File: config.mk
export PLATFORM = ihp-sg13g2
export DESIGN_NAME = fifo_wr_ptr_pkt
export DESIGN_NICKNAME = d
export VERILOG_FILES = /design/src/rtl/fifo_wr_ptr_pkt.sv
export SDC_FILE = /design/constraint.sdc
export NUM_CORES = 1
export LEC_CHECK = 0
export ABC_AREA = 1
export BUFFER_PORTS_ARGS = -buffer_cell sg13g2_buf_2
export CAP_MARGIN = 20
export CORE_ASPECT_RATIO = 0.9
export CORE_MARGIN = 20
export CORE_UTILIZATION = 63
export DETAILED_ROUTE_END_ITERATION = 16
export PLACE_DENSITY = 0.84
export SLEW_MARGIN = 20
export SYNTH_ARGS = -nofsm -noshare
export SYNTH_HDL_FRONTEND = slang
export SYNTH_SLANG_ARGS = --single-unit
File: constraint.sdc
create_clock -name clk -period 6.45 [get_ports clk]
set_input_delay 1.6125 -clock clk [delete_from_list [all_inputs] [get_ports clk]]
set_output_delay 1.6125 -clock clk [all_outputs]
set_load 0.01 [all_outputs]
File: src/rtl/fifo_wr_ptr_pkt.sv
// Write-side pointer logic for a packet FIFO. Words are written speculatively and
// only published to the read domain (wr_ptr) once the closing word of a frame lands.
module fifo_wr_ptr_pkt #(
   parameter int ADDR_WIDTH       = 8,
   parameter int ALMOST_FULL_DIFF = 50
) (
   input  logic                  clk,
   input  logic                  reset,
   input  logic                  write,
   input  logic                  frame_end,
   input  logic                  frame_drop,
   input  logic [ADDR_WIDTH:0]   rd_ptr,
   output logic [ADDR_WIDTH-1:0] wr_addr,
   output logic                  wr_en,
   output logic [ADDR_WIDTH:0]   wr_ptr,
   output logic                  full,
   output logic                  almost_full,
   output logic                  frame_committed,
   output logic                  frame_dropped
);

   localparam int DEPTH = 1 << ADDR_WIDTH;
   localparam logic [ADDR_WIDTH:0] AF_LEVEL = (ADDR_WIDTH+1)'(DEPTH - ALMOST_FULL_DIFF);

   typedef enum logic [1:0] {IDLE, WRITING, DROP} state_t;

   state_t                state_q, state_d;
   logic [ADDR_WIDTH:0]   wr_bin_q, wr_bin_d;
   logic [ADDR_WIDTH:0]   cm_bin_q, cm_bin_d;
   logic [ADDR_WIDTH:0]   wr_ptr_q, wr_ptr_d;
   logic                  full_q, full_d;
   logic                  almost_full_q, almost_full_d;
   logic                  committed_q, committed_d;
   logic                  dropped_q, dropped_d;
   logic [ADDR_WIDTH:0]   rd_bin;

   function automatic logic [ADDR_WIDTH:0] bin2gray(input logic [ADDR_WIDTH:0] b);
      return b ^ (b >> 1);
   endfunction

   function automatic logic [ADDR_WIDTH:0] gray2bin(input logic [ADDR_WIDTH:0] g);
      logic [ADDR_WIDTH:0] b;
      b[ADDR_WIDTH] = g[ADDR_WIDTH];
      for (int i = ADDR_WIDTH - 1; i >= 0; i--) begin
         b[i] = b[i+1] ^ g[i];
      end
      return b;
   endfunction

   assign rd_bin = gray2bin(rd_ptr);
   assign wr_en  = write & ~full_q & ~frame_drop & (state_q != DROP);

   always_comb begin
      state_d     = state_q;
      wr_bin_d    = wr_bin_q;
      cm_bin_d    = cm_bin_q;
      wr_ptr_d    = wr_ptr_q;
      committed_d = 1'b0;
      dropped_d   = 1'b0;

      if (frame_drop) begin
         wr_bin_d  = cm_bin_q;
         state_d   = IDLE;
         dropped_d = (state_q != IDLE);
      end else if (state_q == DROP) begin
         // Remainder of an overflowed frame is swallowed until its last word.
         if (write && frame_end) begin
            dropped_d = 1'b1;
            state_d   = IDLE;
         end
      end else if (write && full_q) begin
         wr_bin_d = cm_bin_q;
         if (frame_end) begin
            dropped_d = 1'b1;
            state_d   = IDLE;
         end else begin
            state_d = DROP;
         end
      end else if (write) begin
         wr_bin_d = wr_bin_q + 1'b1;
         if (frame_end) begin
            cm_bin_d    = wr_bin_d;
            wr_ptr_d    = bin2gray(wr_bin_d);
            committed_d = 1'b1;
            state_d     = IDLE;
         end else begin
            state_d = WRITING;
         end
      end

      // Full when the working pointer sits exactly one lap ahead of the reader.
      full_d        = (bin2gray(wr_bin_d) ==
                       {~rd_ptr[ADDR_WIDTH:ADDR_WIDTH-1], rd_ptr[ADDR_WIDTH-2:0]});
      almost_full_d = ((wr_bin_d - rd_bin) >= AF_LEVEL);
   end

   always_ff @(posedge clk) begin
      if (reset) begin
         state_q       <= IDLE;
         wr_bin_q      <= '0;
         cm_bin_q      <= '0;
         wr_ptr_q      <= '0;
         full_q        <= 1'b0;
         almost_full_q <= 1'b0;
         committed_q   <= 1'b0;
         dropped_q     <= 1'b0;
      end else begin
         state_q       <= state_d;
         wr_bin_q      <= wr_bin_d;
         cm_bin_q      <= cm_bin_d;
         wr_ptr_q      <= wr_ptr_d;
         full_q        <= full_d;
         almost_full_q <= almost_full_d;
         committed_q   <= committed_d;
         dropped_q     <= dropped_d;
      end
   end

   assign wr_addr         = wr_bin_q[ADDR_WIDTH-1:0];
   assign wr_ptr          = wr_ptr_q;
   assign full            = full_q;
   assign almost_full     = almost_full_q;
   assign frame_committed = committed_q;
   assign frame_dropped   = dropped_q;

endmodule

==> reports/results.ini, run 1 <==
[hold_path]
hold_start=cm_bin_q[0]
hold_class=reg2reg
holdPathStages=2
hold_path_end=cm_bin_q[0]

[setup_path]
crit_path_max_fanout=5
reg2reg_from=state_q[1]
reg2reg_slack_ns=4.19
start_kind=primary input
endpoint_kind=output port
cp.required_ns=4.84
critPathKind=in2out
crit_arrival_ns=2.18
r2r_end=almost_full
ff2ff_path_depth=22

[yosys]
syn_area_um2=4146
synth_flop_cell=dfrbpq_1
ys_types=26
synth_seq_cells=32
ys_warn_count=1
synth_most_common_cell=nand2_1
synth_commonest_cells=44 x nand2_1, 40 x inv_1, 32 x dfrbpq_1, 31 x nand3_1, 30 x nor2_1
avgSynthCellArea_um2=12.80
yosys-top-cells-area=dfrbpq_1 38%, nand2_1 7.7%, xnor2_1 7.4%
synth_top_area_share_pct=37.82
seq_area_frac_synth_pct=37.82
synthCells=324
synth_top_area_cell=dfrbpq_1

[outcome]
status=finished clean

[floorplan]
tap_cells=0
die_x_um=125.5
fp.dieH_um=117.0
rows=19
dieArea_um2=14680
ios=36
start_util_pct=67.95
coreArea_um2=6102

[global_route]
first_global_vias=2070
grt_remaining_overflow=0
antenna_found_initial=0
grt_max_degree=9
grt_use_total_pct=7.030
grt_pass1_wl_um=11760

[placed_design]
placed_cells=383
io_buffers=35
gp_congestion=0.4868
dp_hpwl_um=6179

[clock_network]
root_buffer=buf_4
cts_max_level=3
cts_setup_buffers=0
cts.sinks=32
cts_tree=built
cts-buffers-inserted=9
cts_buffer_depth=2
holdBufCountCts=0
clock_latency_ns=0.21
clkTransAtPathRegs_ns=0.04
postCtsResizedCells=0

[sta]
hold_viol_final=0
post-route-period-util_pct=58.82
relSlewSlack_pct=84.21
fin_setup_tns_ns=0
tightest_slew_ns=0.3958
finalCriticalPeriod_ns=3.794
skew_ns=0.002404
rsz0062_at_grt=false
drv_fanout=0
setup_viol=0
fmax_mhz=263.6
slew_violations=0

[routing]
wire_per_inst_um=18.87
top_layer=Metal5
wl_metal2_um=4075
route.detailed.drc=0
ant_nets=0
drt_wl_total_um=7396
drt_iter0_drc=79
dr_wl_metal3_um=2994
first_pass_iters=4
wl_metal4_um=304
vias_per_cell=5.526
vias=2166

[cells_and_area]
diodes=0
nets=408
layout-drive-gt1-share_pct=17.35
final_core_utilization_pct=78.11
area_growth_pct=14.97
layoutNonFillerInstCount=392

[pwr]
ir_worst_vdd_mv=0.7362
power_density_nw_per_um2=92.31
leakage_nw=106.8

[flow_run]
max_cap_viol_count=0

## report_power, final
part	internal [mW]	switching (mW)
Clock	0.0508	0.0414
Combinational	0.0264	0.0404
Sequential	0.278	0.00313
## layout by cell type, fill, tap and decap left out, drive strengths merged, types with 3 or more instances in the layout
cell / instances
nand2: 63
buf: 51
inv: 41
nor2: 33
dfrbpq: 32
tiehi: 32
nand3: 31
xnor2: 21
a21oi: 21
o21ai: 20
a22oi: 15
nand2b: 9
and2: 6
a221oi: 4
xor2: 3
## worst max path at each step
stage                     from    end  slack [ns]  cells past startpoint
CTS                 frame_drop  wr_en        2.67                      5
detailed placement  frame_drop  wr_en        2.67                      5
floorplan           frame_drop  wr_en        2.82                      4
global placement    frame_drop  wr_en        2.72                      5
finish              frame_drop  wr_en        2.66                      5
global route        frame_drop  wr_en        2.63                      5
## sequential cells by signal, summed over array words and instances, names as in the netlist
signal           count
full                 1
frame_dropped        1
state_q              2
almost_full          1
wr_bin_q             9
wr_ptr               8
cm_bin_q             9
frame_committed      1
## cells by family (layout without fill, tap and decap cells)
| family | after synthesis | after routing | share of synthesized area (%) |
|---|---|---|---|
| simple gates | 151 | 151 | 30.95 |
| compound gates | 61 | 61 | 14.74 |
| buf+inv | 55 | 92 | 7.922 |
| flops | 32 | 32 | 37.82 |
| xor+xnor | 24 | 24 | 8.404 |
| other cells | 1 | 32 | 0.1751 |
## through the flow
step | hold WS (ns) | area, um2 | setup WS (ns) | total power, mW
after floorplan | 0.2662 | 4371 | 2.821 | 0.3320
after global placement | 0.2858 | 4636 | 2.716 | 0.3476
after detailed placement | 0.2873 | 4636 | 2.670 | 0.3500
after CTS | 0.2971 | 4766 | 2.667 | 0.4424
after global routing | 0.3225 | 4766 | 2.632 | 0.4562
final | 0.2937 | 4766 | 2.656 | 0.4400
## cell type report
class	instances	area [um2]
clock buffers	9	130.6
fillers	280	1335
inverters	41	225.0
multi-input cells	236	2243
flip-flops and latches	32	1568
tie cells	32	232.2
repair buffers	42	368.3
## routing by layer
layer,global-route usage [%],up-vias
Metal3,10.18,62
Metal2,19.02,917
Metal4,0,3
Metal1,-,1184
Metal5,0,-
## worst max-delay path: stages
cell,delay (ns)
buf_2,0.08
nor2_2,0.10
nand2b_1,0.12
nor2_2,0.14
buf_2,0.12
Power figures use the tool's default switching activity.
==> inputs of run 2 (changes only) <==
--- a/config.mk
+++ b/config.mk
@@ -10,9 +10,9 @@
 export CAP_MARGIN = 20
 export CORE_ASPECT_RATIO = 0.9
 export CORE_MARGIN = 20
-export CORE_UTILIZATION = 63
+export CORE_UTILIZATION = 58
 export DETAILED_ROUTE_END_ITERATION = 16
-export PLACE_DENSITY = 0.84
+export PLACE_DENSITY = 0.77
 export SLEW_MARGIN = 20
 export SYNTH_ARGS = -nofsm -noshare
 export SYNTH_HDL_FRONTEND = slang
==> constraint.sdc (replaced) <==
create_clock -name clk -period 3.75 [get_ports clk]
set_input_delay 0.9375 -clock clk [delete_from_list [all_inputs] [get_ports clk]]
set_output_delay 0.9375 -clock clk [all_outputs]
set_load 0.01 [all_outputs]
==> run 2 against run 1 <==
  * Register-to-register slack worse by 2.6 ns
  * Highest routed layer is now Metal4
  * Die area rose by 5.7%
  * First-iteration DRC count grew 10%
  * Critical path depth up 20
  * Design area rose by 0.15%
  * Clock power rose by 78%
  * Via count is 1.9% lower
  * Cell count up 0.26%
  * Core utilization down 7.0 points
==> reports/results.ini, run 2 (synthesis results as in run 1) <==
[sta]
post-route-period-util_pct=74.97
finalCriticalPeriod_ns=2.811
setup_viol=0
rsz0062_at_grt=false
hold_viol_final=0
tightest_slew_ns=0.4159
skew_ns=0.006383
fmax_mhz=355.7
relSlewSlack_pct=83.41
fin_setup_tns_ns=0
drv_fanout=0
slew_violations=0
hold_slack_ns=0.2949

[clock_network]
cts-buffers-inserted=9
root_buffer=buf_4
cts_tree=built
holdBufCountCts=0
cts_max_level=3
cts.sinks=32
cts_setup_buffers=0
clkTransAtPathRegs_ns=0.04
clock_latency_ns=0.22
postCtsResizedCells=0
cts_buffer_depth=2

[setup_path]
critPathBufInv=1
cpLargestDelayFamily=simple AND/OR/NAND/NOR gates
crit_path_max_fanout=4
cp_slowest_stage_delay_ns=0.16
crit_arrival_ns=2.91
start_kind=primary input
critPathKind=in2reg
cp.required_ns=3.85
slowest_stage=nand3_1
endpoint_kind=register
crit_top_cell=nand2_2

[floorplan]
dieArea_um2=15520
ios=36
tap_cells=0
rows=20
fp.dieH_um=120.2
start_util_pct=61.76
die_x_um=129.1
coreArea_um2=6713

[routing]
wire_per_inst_um=18.81
drt_iter0_drc=87
dr_wl_metal3_um=3068
drt_wl_total_um=7394
vias_per_cell=5.405
wl_metal4_um=195
route.detailed.drc=0
wl_metal2_um=4129
ant_nets=0
vias=2124
first_pass_iters=4

[global_route]
antenna_found_initial=0
grt_max_degree=9
grt_remaining_overflow=0
first_global_vias=2125
grt_pass1_wl_um=12140
grt_use_total_pct=6.975

[cells_and_area]
layout_commonest_cell=nand2_1
nets=409
layout-drive-gt1-share_pct=17.30
nFillCells=377
design_area_um2=4774
multi_input_area_um2=2243
diodes=0
area_growth_pct=15.14
layoutNonFillerInstCount=393
layout_common_cells=44 x nand2_1, 40 x inv_1, 35 x buf_2
final-seq-area_um2=1568

[flow_run]
max_cap_viol_count=0

[pwr]
p_total_uw=761.6
power_density_nw_per_um2=159.5
leakage_nw=136.9
ir_worst_vdd_mv=1.317

[placed_design]
io_buffers=35
dp_hpwl_um=6166
dpl_cell_area_um2=4643
placed_cells=384
gp_congestion=0.4819

[hold_path]
hold_class=reg2reg

[outcome]
status=finished clean

## run 2: cell count changes in the layout (fill, tap and decap cells not counted)
cell   delta
buf_1     +1
## run 2: power breakdown
| group | switching, mW | internal [mW] | total, mW |
|---|---|---|---|
| logic | 0.0691 | 0.0455 | 0.115 |
| registers | 0.00524 | 0.478 | 0.483 |
| clock network | 0.0766 | 0.0875 | 0.164 |
## run 2: area by class of cell
class	instances	share of cell area, %
inverters	41	4.713
clock buffers	9	2.737
tie cells	32	4.865
repair buffers	43	7.868
multi-input cells	236	46.98
flip-flops and latches	32	32.84
## run 2: stage by stage
step | utilization (%) | setup slack (ns)
CTS | 71.11 | 0.9466
floorplan | - | 1.071
global placement | 69.16 | 0.8594
finish | 71.11 | 0.9388
global route | 71.11 | 0.6120
detailed placement | 69.16 | 0.7186
## run 2: path summary, 6_finish.rpt
kind	from	end	slack (ns)	cells past startpoint
worst max-delay path	rd_ptr[8]	almost_full	0.94	25
worst min-delay path	cm_bin_q[0]	cm_bin_q[0]	0.29	2
worst max register to register	state_q[1]	almost_full	1.55	24
worst min register to register	cm_bin_q[0]	cm_bin_q[0]	0.29	2
## run 2: worst reg2reg max path, stage delays in order, from the launching register on
cell,delay (ns)
dfrbpq_1,0.18
inv_1,0.06
nor2_2,0.08
nor2_2,0.10
nand2b_1,0.12
nor2_2,0.13
inv_1,0.05
nor3_1,0.12
a21oi_1,0.06
and2_1,0.13
inv_1,0.06
nand3_1,0.16
nand3_1,0.10
nand3_1,0.12
nand2_2,0.06
nand2_2,0.06
nand2_2,0.05
nand2_2,0.06
nand2_2,0.05
nand2_2,0.06
nand3_1,0.06
nand2_1,0.07
nand2_2,0.04
nand2_2,0.05
a21oi_2,0.05
## run 2: layer usage
layer	GRT usage (%)	part of all wire (%)
Metal2	18.18	56
Metal4	0.2741	2.6
Metal3	10.37	41
Metal5	0	0
==> inputs of run 3 (changes only) <==
==> constraint.sdc (replaced) <==
create_clock -name clk -period 2.94 [get_ports clk]
set_input_delay 0.735 -clock clk [delete_from_list [all_inputs] [get_ports clk]]
set_output_delay 0.735 -clock clk [all_outputs]
set_load 0.01 [all_outputs]
==> run 3 against run 2 <==
  * Clock skew decreased by 0.0037 ns
  * Non-clock buffer count increased by 1
  * Power increased by 27%
  * Highest routed layer unchanged
  * Count of clock-buffer cells in the layout unchanged
  * Wire length decreased by 1.4%
  * Register-to-register slack got worse by 0.82 ns
  * Clock power increased by 24%
  * First-iteration DRC count decreased by 30%
  * Flip-flop and latch count unchanged
  * Largest power group unchanged
  * Global-route usage about the same
  * Largest cell class unchanged
  * Core utilization increased by 0.11 points
==> reports/results.ini, run 3 (synthesis results as in run 1) <==
[outcome]
status=finished clean

[global_route]
grt_use_total_pct=7.001
grt_max_degree=9
first_global_vias=2124
grt_pass1_wl_um=12020
grt_remaining_overflow=0
antenna_found_initial=0

[setup_path]
slowest_stage=nand3_1
endpoint_kind=register
ff2ff_path_depth=22
cp.required_ns=3.04
reg2reg_slack_ns=0.73
critPathKind=in2reg
crit_arrival_ns=2.68
start_kind=primary input
reg2reg_from=state_q[1]
crit_top_cell=nand2_2
cp_slowest_stage_delay_ns=0.16
crit_path_max_fanout=4
r2r_end=almost_full

[routing]
wire_per_inst_um=18.51
wl_metal2_um=4103
vias=2091
first_pass_iters=4
ant_nets=0
wl_metal4_um=176
drt_wl_total_um=7292
vias_per_cell=5.307
route.detailed.drc=0
drt_iter0_drc=61
dr_wl_metal3_um=3013

[clock_network]
cts_buffer_depth=2
postCtsResizedCells=0
cts-buffers-inserted=9
cts_max_level=3
holdBufCountCts=0
cts.sinks=32
root_buffer=buf_4
clkTransAtPathRegs_ns=0.04
cts_setup_buffers=0
clock_latency_ns=0.22
cts_tree=built

[pwr]
p_int_uw=779.2
power_density_nw_per_um2=201.8
power_frac_seq_pct=63.9
net-switching-power_uw=185.6
p_sw_share_pct=19.24
leakage_nw=138.6
ir_worst_vdd_mv=2.708
combPwrFrac_pct=15.1
p_clk_share_pct=21.0

[sta]
drv_fanout=0
post-route-period-util_pct=87.92
skew_ns=0.002661
tightest_slew_ns=0.4291
hold_viol_final=0
fin_setup_tns_ns=0
slew_violations=0
setup_viol=0
fmax_mhz=386.9
rsz0062_at_grt=false
relSlewSlack_pct=82.88
finalCriticalPeriod_ns=2.585

[cells_and_area]
nFillCells=360
nets=410
layout_commonest_cell=nand2_1
diodes=0
area_growth_pct=15.32
layout_common_cells=44 x nand2_1, 40 x inv_1, 35 x buf_2
layout-drive-gt1-share_pct=17.26
layoutNonFillerInstCount=394

[placed_design]
gp_congestion=0.4814
dp_hpwl_um=6160
io_buffers=35
placed_cells=385

[hold_path]
hold_path_end=cm_bin_q[0]
holdPathStages=2
hold_start=cm_bin_q[0]
hold_class=reg2reg

[floorplan]
die_x_um=129.1
start_util_pct=61.76
tap_cells=0
ios=36
dieArea_um2=15520
fp.dieH_um=120.2
rows=20
coreArea_um2=6713

[flow_run]
max_cap_viol_count=0

[run 3: metal layers]
layer | share of wire, % | global-route usage, % | vias to the layer above
Metal5 | 0 | 0 | -
Metal4 | 2.4 | 0 | 0
Metal3 | 41 | 10.53 | 28
Metal2 | 56 | 18.36 | 877
Metal1 | - | - | 1186
[run 3: worst max path at each step]
| stage | cells past startpoint | startpoint | slack, ns | endpoint |
|---|---|---|---|---|
| 2_1_floorplan | 24 | rd_ptr[8] | 0.46 | almost_full |
| 3_3_place_gp | 25 | rd_ptr[8] | 0.25 | almost_full |
| 3_5_place_dp | 25 | rd_ptr[8] | 0.13 | almost_full |
| 4_1_cts | 25 | rd_ptr[8] | 0.37 | almost_full |
| 5_1_grt | 24 | rd_ptr[8] | 0.12 | almost_full |
| 6_report | 25 | rd_ptr[8] | 0.36 | almost_full |
[run 3: critical path, delay by kind of cell]
family / cells / cell delay (ns)
and+or+nand+nor: 22 / 1.71
buffers and inverters: 1 / 0.08
xor gates and xnor gates: 1 / 0.14
AOI/OAI and AO/OA: 1 / 0.05
[run 3: power by group through the flow]
stage          clock, mW  sequential, mW  combinational (mW)
2_1_floorplan          0           0.622               0.106
3_3_place_gp           0           0.622               0.142
3_5_place_dp           0           0.622               0.146
4_1_cts            0.208           0.616               0.146
5_1_grt            0.225           0.617               0.164
6_report           0.203           0.616               0.146
[run 3: cell type report]
cell class,count,area [um2],share of cell area (%)
clock buffers,9,130.6,2.732
tie cells,32,232.2,4.858
repair buffers,44,382.8,8.008
multi-input cells,236,2243,46.91
flip-flops and latches,32,1568,32.79
inverters,41,225.0,4.706
[run 3: metrics by stage]
step                      util [%]  setup WS [ns]  total power, mW  cell area [um2]  hold slack, ns
after floorplan                  -         0.4637           0.7283             4371          0.2662
after global placement       69.27         0.2547           0.7639             4650          0.2842
after detailed placement     69.27         0.1281           0.7680             4650          0.2865
after CTS                    71.22         0.3661           0.9704             4781          0.2966
after global routing         71.22         0.1202            1.006             4781          0.3139
final                        71.22         0.3553           0.9650             4781          0.2987
